**src/rtl/fp_align_addsub_if.sv**
```systemverilog
// Handshake and operand/result bundle for the floating-point align/add-subtract front end.
// master drives operands and out_ready; slave is the datapath.
interface fp_align_addsub_if #(
    parameter int WIDTH     = 32,
    parameter int EXP_BITS  = 8,
    parameter int MANT_BITS = 23
);
    logic                 in_valid;
    logic                 in_ready;
    logic [WIDTH-1:0]     op_a;
    logic [WIDTH-1:0]     op_b;
    logic                 op_sub;
    logic                 out_valid;
    logic                 out_ready;
    logic                 out_sign;
    logic [EXP_BITS-1:0]  out_exp;
    logic [MANT_BITS+1:0] out_mant;
    logic                 out_special;

    modport master (
        output in_valid, op_a, op_b, op_sub, out_ready,
        input  in_ready, out_valid, out_sign, out_exp, out_mant, out_special
    );

    modport slave (
        input  in_valid, op_a, op_b, op_sub, out_ready,
        output in_ready, out_valid, out_sign, out_exp, out_mant, out_special
    );
endinterface

```
**src/rtl/fp_align_addsub.sv**
```systemverilog
// IEEE-754 add/subtract front end: unpack/swap, align, add/subtract; result left unnormalized.
// Define FP_ADDSUB_SPECIALS_EN to detect NaN/Inf operands and flag them on out_special.
module fp_align_addsub #(
    parameter int WIDTH     = 32,
    parameter int EXP_BITS  = 8,
    parameter int MANT_BITS = 23
) (
    input logic          clk,
    input logic          rst_n,
    fp_align_addsub_if.slave bus
);

    localparam int SIG_W = MANT_BITS + 1;
    localparam int SUM_W = MANT_BITS + 2;

    // Subnormals share the scale of exponent 1; their hidden bit is simply 0.
    function automatic logic [EXP_BITS-1:0] eff_exp(input logic [EXP_BITS-1:0] e);
        return (e == '0) ? EXP_BITS'(1) : e;
    endfunction

    function automatic logic [SIG_W-1:0] align_shift(input logic [SIG_W-1:0] m,
                                                      input logic [EXP_BITS-1:0] d);
        if (int'(d) >= SIG_W) return '0;
        return m >> d;
    endfunction

    logic ld_p0, ld_p1, ld_p2;
    logic vld_p0, vld_p1, vld_p2;

    logic [EXP_BITS-1:0] fld_a, fld_b, exp_a, exp_b;
    logic [SIG_W-1:0]    sig_a, sig_b;
    logic                sign_a, sign_b_eff, a_big;

    logic                sign_p0, eff_sub_p0;
    logic [EXP_BITS-1:0] exp_p0, diff_p0;
    logic [SIG_W-1:0]    big_p0, small_p0;

    logic                sign_p1, eff_sub_p1;
    logic [EXP_BITS-1:0] exp_p1;
    logic [SIG_W-1:0]    big_p1, small_p1;

    logic [SUM_W-1:0]    sum_s3;
    logic                sign_p2;
    logic [EXP_BITS-1:0] exp_p2;
    logic [SUM_W-1:0]    mant_p2;

    assign ld_p2        = !vld_p2 || bus.out_ready;
    assign ld_p1        = !vld_p1 || ld_p2;
    assign ld_p0        = !vld_p0 || ld_p1;
    assign bus.in_ready = ld_p0;

    always_ff @(posedge clk or negedge rst_n) begin
        if (!rst_n) begin
            vld_p0 <= 1'b0;
            vld_p1 <= 1'b0;
            vld_p2 <= 1'b0;
        end else begin
            if (ld_p0) vld_p0 <= bus.in_valid;
            if (ld_p1) vld_p1 <= vld_p0;
            if (ld_p2) vld_p2 <= vld_p1;
        end
    end

    // ---- S1: unpack, compare magnitudes, route larger/smaller ----
    assign fld_a      = bus.op_a[WIDTH-2 -: EXP_BITS];
    assign fld_b      = bus.op_b[WIDTH-2 -: EXP_BITS];
    assign exp_a      = eff_exp(fld_a);
    assign exp_b      = eff_exp(fld_b);
    assign sig_a      = {|fld_a, bus.op_a[MANT_BITS-1:0]};
    assign sig_b      = {|fld_b, bus.op_b[MANT_BITS-1:0]};
    assign sign_a     = bus.op_a[WIDTH-1];
    assign sign_b_eff = bus.op_b[WIDTH-1] ^ bus.op_sub;
    assign a_big      = {exp_a, sig_a} >= {exp_b, sig_b};

    always_ff @(posedge clk) begin
        if (ld_p0) begin
            eff_sub_p0 <= sign_a ^ sign_b_eff;
            sign_p0    <= a_big ? sign_a : sign_b_eff;
            exp_p0     <= a_big ? exp_a : exp_b;
            diff_p0    <= a_big ? (exp_a - exp_b) : (exp_b - exp_a);
            big_p0     <= a_big ? sig_a : sig_b;
            small_p0   <= a_big ? sig_b : sig_a;
        end
    end

    // ---- S2: align the smaller significand ----
    always_ff @(posedge clk) begin
        if (ld_p1) begin
            eff_sub_p1 <= eff_sub_p0;
            sign_p1    <= sign_p0;
            exp_p1     <= exp_p0;
            big_p1     <= big_p0;
            small_p1   <= align_shift(small_p0, diff_p0);
        end
    end

    // ---- S3: magnitude add/subtract; larger minus smaller never goes negative ----
    assign sum_s3 = eff_sub_p1 ? ({1'b0, big_p1} - {1'b0, small_p1})
                               : ({1'b0, big_p1} + {1'b0, small_p1});

`ifdef FP_ADDSUB_SPECIALS_EN
    localparam logic [SUM_W-1:0] NAN_MANT = SUM_W'(1) << (MANT_BITS - 1);

    logic a_nan, b_nan, a_inf, b_inf;
    logic spec_p0, nan_p0, spec_p1, nan_p1, spec_p2;

    assign a_inf = (fld_a == '1) && (bus.op_a[MANT_BITS-1:0] == '0);
    assign b_inf = (fld_b == '1) && (bus.op_b[MANT_BITS-1:0] == '0);
    assign a_nan = (fld_a == '1) && (bus.op_a[MANT_BITS-1:0] != '0);
    assign b_nan = (fld_b == '1) && (bus.op_b[MANT_BITS-1:0] != '0);

    always_ff @(posedge clk) begin
        if (ld_p0) begin
            spec_p0 <= (fld_a == '1) || (fld_b == '1);
            nan_p0  <= a_nan || b_nan || (a_inf && b_inf && (sign_a ^ sign_b_eff));
        end
        if (ld_p1) begin
            spec_p1 <= spec_p0;
            nan_p1  <= nan_p0;
        end
        if (ld_p2) begin
            spec_p2 <= spec_p1;
            if (spec_p1) begin
                sign_p2 <= sign_p1;
                exp_p2  <= '1;
                mant_p2 <= nan_p1 ? NAN_MANT : '0;
            end else begin
                sign_p2 <= (eff_sub_p1 && (sum_s3 == '0)) ? 1'b0 : sign_p1;
                exp_p2  <= exp_p1;
                mant_p2 <= sum_s3;
            end
        end
    end

    assign bus.out_special = vld_p2 && spec_p2;
`else
    always_ff @(posedge clk) begin
        if (ld_p2) begin
            sign_p2 <= (eff_sub_p1 && (sum_s3 == '0)) ? 1'b0 : sign_p1;
            exp_p2  <= exp_p1;
            mant_p2 <= sum_s3;
        end
    end

    assign bus.out_special = 1'b0;
`endif

    assign bus.out_valid = vld_p2;
    assign bus.out_sign  = vld_p2 && sign_p2;
    assign bus.out_exp   = vld_p2 ? exp_p2 : '0;
    assign bus.out_mant  = vld_p2 ? mant_p2 : '0;

endmodule

```
**src/flat_wrapper.sv**
```systemverilog
// flat-port wrapper written by rule: the top's interface ports become plain ports
module fp_align_addsub_flat 
#(
    parameter int WIDTH     = 32,
    parameter int EXP_BITS  = 8,
    parameter int MANT_BITS = 23
)
  (clk, rst_n, bus_in_valid, bus_op_a, bus_op_b, bus_op_sub, bus_out_ready, bus_in_ready, bus_out_valid, bus_out_sign, bus_out_exp, bus_out_mant, bus_out_special);
  fp_align_addsub_if #(.WIDTH(WIDTH), .EXP_BITS(EXP_BITS), .MANT_BITS(MANT_BITS)) bus_i ();
  input logic clk;
  input logic rst_n;
  input wire logic [$bits(bus_i.in_valid)-1:0] bus_in_valid;
  input wire logic [$bits(bus_i.op_a)-1:0] bus_op_a;
  input wire logic [$bits(bus_i.op_b)-1:0] bus_op_b;
  input wire logic [$bits(bus_i.op_sub)-1:0] bus_op_sub;
  input wire logic [$bits(bus_i.out_ready)-1:0] bus_out_ready;
  output wire logic [$bits(bus_i.in_ready)-1:0] bus_in_ready;
  output wire logic [$bits(bus_i.out_valid)-1:0] bus_out_valid;
  output wire logic [$bits(bus_i.out_sign)-1:0] bus_out_sign;
  output wire logic [$bits(bus_i.out_exp)-1:0] bus_out_exp;
  output wire logic [$bits(bus_i.out_mant)-1:0] bus_out_mant;
  output wire logic [$bits(bus_i.out_special)-1:0] bus_out_special;
  assign bus_i.in_valid = bus_in_valid;
  assign bus_i.op_a = bus_op_a;
  assign bus_i.op_b = bus_op_b;
  assign bus_i.op_sub = bus_op_sub;
  assign bus_i.out_ready = bus_out_ready;
  assign bus_in_ready = bus_i.in_ready;
  assign bus_out_valid = bus_i.out_valid;
  assign bus_out_sign = bus_i.out_sign;
  assign bus_out_exp = bus_i.out_exp;
  assign bus_out_mant = bus_i.out_mant;
  assign bus_out_special = bus_i.out_special;
  fp_align_addsub #(.WIDTH(WIDTH), .EXP_BITS(EXP_BITS), .MANT_BITS(MANT_BITS)) u_core (.clk(clk), .rst_n(rst_n), .bus(bus_i));
endmodule
```
**config.mk**
```make
export PLATFORM = asap7
export DESIGN_NAME = fp_align_addsub_flat
export DESIGN_NICKNAME = d
export VERILOG_FILES = /design/src/rtl/fp_align_addsub_if.sv /design/src/rtl/fp_align_addsub.sv /design/src/flat_wrapper.sv
export SDC_FILE = /design/constraint.sdc
export NUM_CORES = 1
export LEC_CHECK = 0
export BUFFER_PORTS_ARGS = -buffer_cell BUFx2_ASAP7_75t_R
export CAP_MARGIN = 25
export CELL_PAD_IN_SITES_DETAIL_PLACEMENT = 1
export CELL_PAD_IN_SITES_GLOBAL_PLACEMENT = 1
export CORE_ASPECT_RATIO = 1.4
export CORE_MARGIN = 2.5
export CORE_UTILIZATION = 44
export CORNER = WC
export DETAILED_ROUTE_END_ITERATION = 7
export PLACE_DENSITY_LB_ADDON = 0.15
export SLEW_MARGIN = 0
export SYNTH_ARGS = -nofsm -noshare
export SYNTH_HDL_FRONTEND = slang
export SYNTH_SLANG_ARGS = --single-unit
```
**constraint.sdc**
```tcl
# times in ps, capacitances in fF
create_clock -name clk -period 1480 [get_ports clk]
set_input_delay 148 -clock clk [delete_from_list [all_inputs] [get_ports clk]]
set_output_delay 148 -clock clk [all_outputs]
set_load 5 [all_outputs]
```
==> results of run 1 <==
[power groups by stage]
stage / sequential, mW / combinational, mW / clock [mW]
floorplan: 0.165 / 0.321 / 0
finish: 0.174 / 0.348 / 0.136
CTS: 0.175 / 0.351 / 0.138
detailed placement: 0.178 / 0.350 / 0
global placement: 0.177 / 0.348 / 0
global route: 0.177 / 0.366 / 0.141
[Yosys cell counts (all sizes together) (8+ instances only)]
library cell | number | area share
AO21 | 192 | 0.093
DFFHQN | 158 | 0.26
BUF | 117 | 0.052
NOR2 | 116 | 0.056
AND2 | 114 | 0.056
INV | 108 | 0.026
AND3 | 97 | 0.047
NAND2 | 75 | 0.037
XNOR2 | 58 | 0.052
AOI21 | 57 | 0.037
OR3 | 57 | 0.028
OA21 | 54 | 0.031
OA211 | 48 | 0.031
MAJ | 39 | 0.028
OR2 | 35 | 0.018
AND4 | 30 | 0.017
OAI21 | 23 | 0.015
OR4 | 21 | 0.012
XOR2 | 16 | 0.014
AND5 | 13 | 0.011
AO32 | 13 | 0.0084
AO22 | 12 | 0.0087
NAND3 | 8 | 0.0071
OAI22 | 8 | 0.0065
[per-stage QoR]
| step | instance area [um2] | hold slack, ps |
|---|---|---|
| CTS | 194 | 15.4 |
| finish | 194 | 20.1 |
| detailed placement | 185 | 78.1 |
| floorplan | 181 | 74.1 |
| global placement | 185 | 78.7 |
| global route | 194 | 15.2 |
[path summary, 6_finish.rpt]
path	from	end	slack, ps
max	u_core.small_p1[1]$_SDFFCE_PP0P_	u_core.sign_p2$_SDFFCE_PP0P_	544
min	rst_n	u_core.vld_p1$_DFFE_PN0P_	20
max reg2reg	u_core.small_p1[1]$_SDFFCE_PP0P_	u_core.sign_p2$_SDFFCE_PP0P_	544
min reg2reg	u_core.small_p0[23]$_DFFE_PP_	u_core.small_p0[23]$_DFFE_PP_	78
max in group asynchronous	rst_n	u_core.vld_p0$_DFFE_PN0P_	1433
min in group clk	bus_in_valid	u_core.vld_p0$_DFFE_PN0P_	67
[cells by family (layout without fill, tap and decap cells)]
kind of cell / Yosys count / in the layout / share of synthesized area
AND/OR/NAND/NOR: 576 / 576 / 0.297
AO/OA/AOI/OAI: 442 / 442 / 0.267
buffers and inverters: 225 / 260 / 0.0784
flip-flops: 161 / 161 / 0.262
XOR/XNOR: 74 / 74 / 0.0660
adder cells (fa/ha/maj): 40 / 40 / 0.0296
other: 2 / 4 / 0.000485
[state kept, by name (all words and copies together) (netlist names), 8 cells and up]
register and flops:
u_core.exp_p0 8, u_core.exp_p2 8, u_core.small_p1 24, u_core.exp_p1 8, u_core.mant_p2 25, u_core.big_p1 24
u_core.big_p0 24, u_core.small_p0 24, u_core.diff_p0 8
[layout make-up]
class                           instances  area (um2)
Clock buffer                           25        7.52
Timing Repair Buffer                  120        8.88
Multi-Input combinational cell       1132         119
Tap cell                              176        5.13
Fill cell                            2740         211
Sequential cell                       161        47.3
Inverter                              108        4.80
Tie cell                                4       0.175
Clock inverter                          7        1.63
[metal layers]
metal | global-route usage | up-vias | wire length, um | part of all wire
M5 | 0.0149 | 0 | 67 | 0.016
M4 | 0.0256 | 55 | 286 | 0.068
M6 | 0 | 0 | 0 | 0
M2 | 0.168 | 7143 | 1680 | 0.40
M7 | 0 | - | 0 | 0
M1 | - | 5330 | - | -
M3 | 0.171 | 399 | 2170 | 0.52
[worst max-delay path: cells and delay by family, from the launching register on]
family | cells | cell delay (ps)
xor gates and xnor gates | 1 | 53
AOI/OAI and AO/OA | 6 | 289
and+or+nand+nor | 5 | 423
DFF | 1 | 143
==> impl_metrics.tcl, run 1 <==
set metrics [dict create \
    outcome "finished, final reports clean" \
    antenna_cells 0 \
    cts_buffers 17 \
    hp-class "in2async" \
    cp_slowest_stage_delay_ps 143 \
    synthCells 1520 \
    synth_cell_types 57 \
    reg2reg_depth 12 \
    drive_gt1_frac 0.357 \
    fmax_mhz 1070 \
    gr-total-overflow 0 \
    grt_max_degree 57 \
    cellLeakagePower_nw 2270 \
    critPathKind "reg2reg" \
    dp_hpwl_um 3370 \
    switching_share 0.373 \
    fin_crit_ps 936 \
    clk_pin_slew_ps 22 \
    cts_hold_buf 0 \
    grt_pass1_vias 12300 \
    die_w_um 22.1 \
    grt_pass1_wl_um 6580 \
    cp.required_ps 1578 \
    crit_chain "AND5x2, AND4x1, AOI211x1, OR3x1, AO21x1, OA211x2, OA211x2, OA31x2, XOR2x2, AND3x1, AND5x2, OAI22x1" \
    final_util 0.480 \
    fp.coreArea_um2 405 \
    hold_viol_final 0 \
    setup_viol 0 \
    port_buffers 104 \
    fin_cells 1733 \
    drt_iter0_markers 297 \
    rsz0062_at_grt "no" \
    root_buffer "BUFx8" \
    power.density_mw_per_mm2 3390 \
    power.total_mw 0.659 \
    end_kind "flip-flop" \
    gr-usage-all-layers 0.0789 \
    cpMaxStageDelayCell "DFFHQNx1" \
    dr.pass1.iters 4 \
    drt-total-wl_um 4210 \
    min_period_over_period 0.632 \
    cts_setup_buffers 0 \
    worstMarginPinSlew_ps 236 \
    gp_congestion 0.567 \
    cts.path.max_buffers 2 \
    yosysSeqAreaShare 0.262 \
    critPathArrivalTime_ps 1034 \
    tns_ps 0 \
    layout_common_cells "AO21x1, DFFHQNx1, BUFx2, NOR2x1, AND2x2" \
    synth_flop_cell "DFFHQNx1" \
    ys_seq_elements 161 \
    nets 1614 \
    fp-row-count 88 \
    pre_cts_ws_ps 533 \
    dieArea_um2 641 \
    ys_warn_count 1 \
    cts_max_level 4 \
    syn_area_um2 181 \
    num_io_pins 106 \
    start_kind "flip-flop" \
    p_int_mw 0.411 \
    ir_worst_vdd_mv 1.08 \
    cts_tree "done" \
    cts_resized 0 \
    max_slew_margin 0.263 \
    crit_fanout 19 \
    layout_setup_ws_ps 544 \
    dp.cells 1701 \
    vias_per_cell 7.46 \
    start_util 0.445 \
    final_common_cell "AO21x1" \
    clockPowerShare 0.207 \
    ant_nets 0 \
    vias 12900 \
    switching_power_mw 0.246 \
    clkLatencyLatePin_ps 120 \
    cap_violations 0 \
    pwr-share-seq 0.265 \
    syn_avg_cell_area_um2 0.119 \
    synth_async_sr_flop_share 0.0186 \
    clock_skew_ps 13.9 \
    slew_violations 0 \
    numClockSinks 161 \
    comb_power_share 0.528 \
    areaGrowthSynthToFinish_pct 7.73 \
    dieHeight_um 29.0 \
    routedWlPerCell_um 2.43 \
    drc 0 \
]
(Power assumes the default switching activity.)
==> run 2, diff against run 1 <==
ABC_AREA = 1   (was not set)
clock period = 920 ps   (was 1480 ps; I/O delays follow)
==> run 2 against run 1 <==
Against the previous run:
- worst hold slack worse by 8.7 ps
- clock skew is 4.5 ps lower
- cell area is 6.1% higher
- sequential power is 59% higher
==> impl_metrics.tcl, run 2 <==
set metrics [dict create \
    worstReg2RegStart "u_core.small_p1[0]$_SDFFCE_PP0P_" \
    min_period_over_period 0.880 \
    crit_path_start "u_core.vld_p1$_DFFE_PN0P_" \
    power.density_mw_per_mm2 6180 \
    cts_buffers 17 \
    cts_resized 0 \
    dieHeight_um 29.7 \
    fmax_mhz 1240 \
    ant_nets 0 \
    fp.coreArea_um2 426 \
    grt_pass1_vias 13500 \
    ys_warn_count 1 \
    drt_iter0_markers 180 \
    clkLatencyLatePin_ps 116 \
    start_kind "flip-flop" \
    end_kind "primary output" \
    cts_setup_buffers 0 \
    num_io_pins 106 \
    crit_fanout 25 \
    vias 13500 \
    cellLeakagePower_nw 2130 \
    timing.rr.end "u_core.sign_p2$_SDFFCE_PP0P_" \
    areaGrowthSynthToFinish_pct 8.09 \
    port_buffers 104 \
    final_common_cell "INVx1" \
    hold_viol_final 0 \
    regMostFlops "u_core.mant_p2" \
    clk_pin_slew_ps 19 \
    slew_violations 0 \
    final_cell_area_um2 206 \
    dr_wl_m3_um 2390 \
    cts_tree "done" \
    cts_hold_buf 2 \
    yosysSeqAreaShare 0.247 \
    drive_gt1_frac 0.173 \
    largest_reg_flops 25 \
    numClockSinks 161 \
    hold_end "u_core.vld_p0$_DFFE_PN0P_" \
    antenna_cells 0 \
    dieArea_um2 670 \
    yosysTopAreaCell "DFFHQNx1" \
    cp.required_ps 828 \
    worstMarginPinSlew_ps 240 \
    syn_avg_cell_area_um2 0.110 \
    clock_skew_ps 9.35 \
    hp-start "bus_in_valid" \
    min_path_cells 2 \
    max_slew_margin 0.251 \
    synthCells 1744 \
    outcome "finished, final reports clean" \
    synth_flop_cell "DFFHQNx1" \
    grt_max_degree 69 \
    gr-usage-all-layers 0.0788 \
    fp-row-count 90 \
    cap_violations 0 \
    reg2reg_depth 18 \
    rsz0062_at_grt "no" \
    gp_congestion 0.551 \
    placed_area_um2 198 \
    grt_pass1_wl_um 6900 \
    synth_top_cells_by_area "DFFHQNx1, OAI21x1, AO21x1, NOR2x1, NAND2x1" \
    synth_async_sr_flop_share 0.0186 \
    vias_per_cell 6.84 \
    dp_hpwl_um 3760 \
    cts_max_level 4 \
    worst-r2r-setup-slack_ps 115 \
    gr-total-overflow 0 \
    synth_cell_types 39 \
    drt-total-wl_um 4370 \
    hp-class "in2reg" \
    ys_seq_elements 161 \
    die_w_um 22.6 \
    setup_viol 0 \
    fin_crit_ps 809 \
    critPathArrivalTime_ps 717 \
    cts.path.max_buffers 2 \
    nets 1850 \
    dp.cells 1939 \
    ir_worst_vdd_mv 1.99 \
    syn_area_um2 191 \
    m4WireLength_um 224 \
    critPathKind "reg2out" \
    drc 0 \
    routedWlPerCell_um 2.21 \
    tns_ps 0 \
    fin_cells 1973 \
    synthMostInstantiatedCell "INVx1" \
    synth.top_cell.area_share 0.241 \
    root_buffer "BUFx8" \
    drt-m2-wl_um 1670 \
    start_util 0.448 \
    dr.pass1.iters 4 \
    layout_common_cells "INVx1, AO21x1, NOR2x1, OAI21x1, NAND2x1" \
    synthTopCellsByCount "INVx1, AO21x1, NOR2x1" \
]
[run 2: cell types whose count changed after synthesis, sizes merged, moves of 48 or more]
cell and change:
XNOR2 -48, AND2 -63, OAI21 +159, AO21 +48
NOR2 +103, NAND2 +92, AND3 -64, INV +157
[run 2: stage by stage]
| step | setup WS (ps) | hold WS, ps | util | total power, mW |
|---|---|---|---|---|
| after global placement | 128 | 75.9 | 0.463 | 1.06 |
| final | 111 | 11.3 | 0.484 | 1.28 |
| after CTS | 100 | 2.88 | 0.484 | 1.29 |
| after floorplan | 187 | 63.8 | - | 0.970 |
| after global routing | 75.9 | 3.59 | 0.484 | 1.33 |
| after detailed placement | 117 | 76.5 | 0.463 | 1.07 |
[run 2: logic make-up after synthesis]
family                   Yosys count  synth area share
AO/OA/AOI/OAI                    606             0.338
AND/OR/NAND/NOR                  561             0.279
buffers and inverters            375             0.104
flip-flops                       161             0.247
XOR/XNOR                          32            0.0269
adder cells (fa/ha/maj)            7           0.00519
other                              2          0.000458
[run 2: layout make-up]
| class | count | area, um2 |
|---|---|---|
| Tie cell | 4 | 0.175 |
| Tap cell | 180 | 5.25 |
| Clock inverter | 9 | 1.57 |
| Clock buffer | 23 | 7.20 |
| Multi-Input combinational cell | 1206 | 124 |
| Fill cell | 3078 | 220 |
| Sequential cell | 161 | 47.2 |
| Inverter | 265 | 11.7 |
| Timing Repair Buffer | 125 | 9.36 |
[run 2: layer usage]
| layer | GRT usage | up-vias | part of all wire |
|---|---|---|---|
| M2 | 0.158 | 7387 | 0.38 |
| M4 | 0.0227 | 54 | 0.051 |
| M3 | 0.181 | 303 | 0.55 |
| M6 | 0 | 0 | 0 |
| M1 | - | 5758 | - |
| M5 | 0.0150 | 2 | 0.018 |
| M7 | 0 | - | 0 |
[run 2: worst max-delay path by stage]
stage | endpoint | slack (ps) | cells past startpoint
floorplan | u_core.sign_p2$_SDFFCE_PP0P_ | 187 | 18
global placement | u_core.sign_p2$_SDFFCE_PP0P_ | 128 | 19
detailed placement | u_core.sign_p2$_SDFFCE_PP0P_ | 117 | 18
CTS | bus_in_ready | 100 | 6
global route | bus_in_ready | 76 | 6
finish | bus_in_ready | 111 | 6
[run 2: where the power goes]
group	leakage, nW	switching [mW]	internal, mW
clock network	174	0.0769	0.138
logic	1470	0.478	0.305
registers	490	0.0409	0.236
[run 2: worst max-delay path, stage by stage (launching register included)]
cell and delay (ps):
DFFASRHQNx1 84, INVx1 92, AND2x2 111, INVx2 109
NOR2x1 60, INVx4 66, BUFx2 66
==> run 3, diff against run 2 <==
CELL_PAD_IN_SITES_DETAIL_PLACEMENT = not set   (was 1)
CELL_PAD_IN_SITES_GLOBAL_PLACEMENT = not set   (was 1)
==> run 3 against run 2 <==
Against the previous run:
- utilization fell by 0.14 points
- wire length decreased by 5.6%
- setup slack worse by 1.5 ps
- clock power is 8% lower
- non-clock buffer count increased by 3
- worst hold slack got worse by 0.15 ps
- count of clock-buffer cells in the layout is 1 lower
- via count about the same
- largest power group unchanged
==> impl_metrics.tcl, run 3 (synthesized netlist as in run 2, its figures left out) <==
set metrics [dict create \
    min_path_cells 2 \
    gp_congestion 0.559 \
    clkLatencyLatePin_ps 118 \
    min_period_over_period 0.881 \
    nets 1853 \
    setup_viol 0 \
    cap_violations 0 \
    end_kind "flip-flop" \
    cpMaxStageDelayCell "DFFHQNx1" \
    pre_cts_ws_ps 117 \
    routedWlPerCell_um 2.09 \
    hp-class "in2reg" \
    clock_skew_ps 11.6 \
    dr.pass1.iters 4 \
    vias_per_cell 6.84 \
    cellLeakagePower_nw 2120 \
    cts.path.max_buffers 2 \
    rsz0062_at_grt "no" \
    hp-start "bus_in_valid" \
    root_buffer "BUFx8" \
    areaGrowthSynthToFinish_pct 7.76 \
    cp_slowest_stage_delay_ps 108 \
    hold_end "u_core.vld_p0$_DFFE_PN0P_" \
    vias 13500 \
    gr-total-overflow 0 \
    grt_pass1_vias 12800 \
    cp.required_ps 1024 \
    fin_crit_ps 811 \
    grt_pass1_wl_um 6490 \
    numClockSinks 161 \
    crit_chain "NAND2x2, NOR2x2, NAND3x1, OAI21x1, BUFx2, NAND3x1, AOI21x1, NOR2x2, NAND2x2, OAI21x1, INVx1, NAND2x1, OAI21x1, NAND2x1, OAI21x1, NOR2x1, NAND2x1, OAI21x1, NAND2x2" \
    ir_worst_vdd_mv 2.11 \
    cp_common_cell "OAI21x1" \
    layout_setup_ws_ps 109 \
    tns_ps 0 \
    grt_max_degree 69 \
    cts_buffers 17 \
    gr-usage-all-layers 0.0740 \
    worstMarginPinSlew_ps 233 \
    crit_fanout 9 \
    timing.rr.end "u_core.sign_p2$_SDFFCE_PP0P_" \
    start_kind "flip-flop" \
    m4WireLength_um 232 \
    critical_path_cell_count 19 \
    outcome "finished, final reports clean" \
    fin_cells 1976 \
    worstReg2RegStart "u_core.small_p1[0]$_SDFFCE_PP0P_" \
    drive_gt1_frac 0.175 \
    dieHeight_um 29.7 \
    placed_area_um2 198 \
    worst-r2r-setup-slack_ps 109 \
    regMostFlops "u_core.mant_p2" \
    fp.coreArea_um2 426 \
    dieArea_um2 670 \
    drt-m2-wl_um 1620 \
    hold_viol_final 0 \
    power.total_mw 1.25 \
    drt_iter0_markers 230 \
    largest_reg_flops 25 \
    final_cell_area_um2 206 \
    dp.cells 1942 \
    port_buffers 104 \
    fmax_mhz 1230 \
    fp-row-count 90 \
    top_layer "M5" \
    slew_violations 0 \
    cts_tree "done" \
    dp_hpwl_um 3520 \
    cts_max_level 4 \
    cts_resized 0 \
    critPathArrivalTime_ps 914 \
    start_util 0.448 \
    drt-total-wl_um 4130 \
    reg2reg_depth 19 \
    dr_wl_m3_um 2170 \
    path_delay_family "simple AND/OR/NAND/NOR gates" \
    antenna_cells 0 \
    final_common_cell "INVx1" \
    clk_pin_slew_ps 19 \
    max_slew_margin 0.271 \
    num_io_pins 106 \
    power.density_mw_per_mm2 6090 \
    critPathKind "reg2reg" \
    ant_nets 0 \
    drc 0 \
    layout_common_cells "INVx1, AO21x1, NOR2x1, OAI21x1, NAND2x1" \
    crit_buf_inv 2 \
    die_w_um 22.6 \
]
## run 3: how the worst max path moves through the flow
stage,start,to
5_1_grt,u_core.small_p1[0]$_SDFFCE_PP0P_,u_core.sign_p2$_SDFFCE_PP0P_
2_1_floorplan,u_core.small_p1[0]$_SDFFCE_PP0P_,u_core.sign_p2$_SDFFCE_PP0P_
3_3_place_gp,u_core.small_p1[0]$_SDFFCE_PP0P_,u_core.sign_p2$_SDFFCE_PP0P_
3_5_place_dp,u_core.small_p1[0]$_SDFFCE_PP0P_,u_core.sign_p2$_SDFFCE_PP0P_
4_1_cts,u_core.small_p1[0]$_SDFFCE_PP0P_,u_core.sign_p2$_SDFFCE_PP0P_
6_report,u_core.small_p1[0]$_SDFFCE_PP0P_,u_core.sign_p2$_SDFFCE_PP0P_
## run 3: through the flow
stage / utilization / hold slack [ps]
floorplan: - / 63.8
global placement: 0.464 / 76.0
detailed placement: 0.464 / 76.8
CTS: 0.483 / 2.51
global route: 0.483 / 6.26
finish: 0.483 / 11.2
## run 3: area by class of cell
cell class | count | area [um2]
clock buffers | 22 | 6.34
inverters | 265 | 11.7
multi-input cells | 1206 | 124
fillers | 2352 | 221
clock inverters | 10 | 1.63
repair buffers | 128 | 9.55
well taps | 180 | 5.25
flip-flops and latches | 161 | 47.2
tie cells | 4 | 0.175
## run 3: power breakdown
group / internal, mW / switching, mW / leakage (nW)
Sequential: 0.236 / 0.0403 / 490
Combinational: 0.305 / 0.472 / 1470
Clock: 0.121 / 0.0764 / 156
Total: 0.662 / 0.589 / 2120
## run 3: layer usage
layer / track usage / up-vias
M4: 0.0211 / 54
M6: 0 / 0
M1: - / 5763
M5: 0.0180 / 0
M7: 0 / -
M2: 0.154 / 7326
M3: 0.163 / 363
## run 3: repair_timing
action	4_1_cts	5_1_grt
hold buffers	2	0
hold endpoints to repair	3	0
setup buffers	0	0
## run 3: worst register-to-register path, stage by stage, from the launching register on
cell and delay (ps):
DFFHQNx1 108, NAND2x2 74, NOR2x2 51, NAND3x1 51, OAI21x1 65, BUFx2 66
NAND3x1 32, AOI21x1 41, NOR2x2 41, NAND2x2 26, OAI21x1 38, INVx1 23
NAND2x1 25, OAI21x1 17, NAND2x1 36, OAI21x1 27, NOR2x1 21, NAND2x1 17
OAI21x1 27, NAND2x2 15
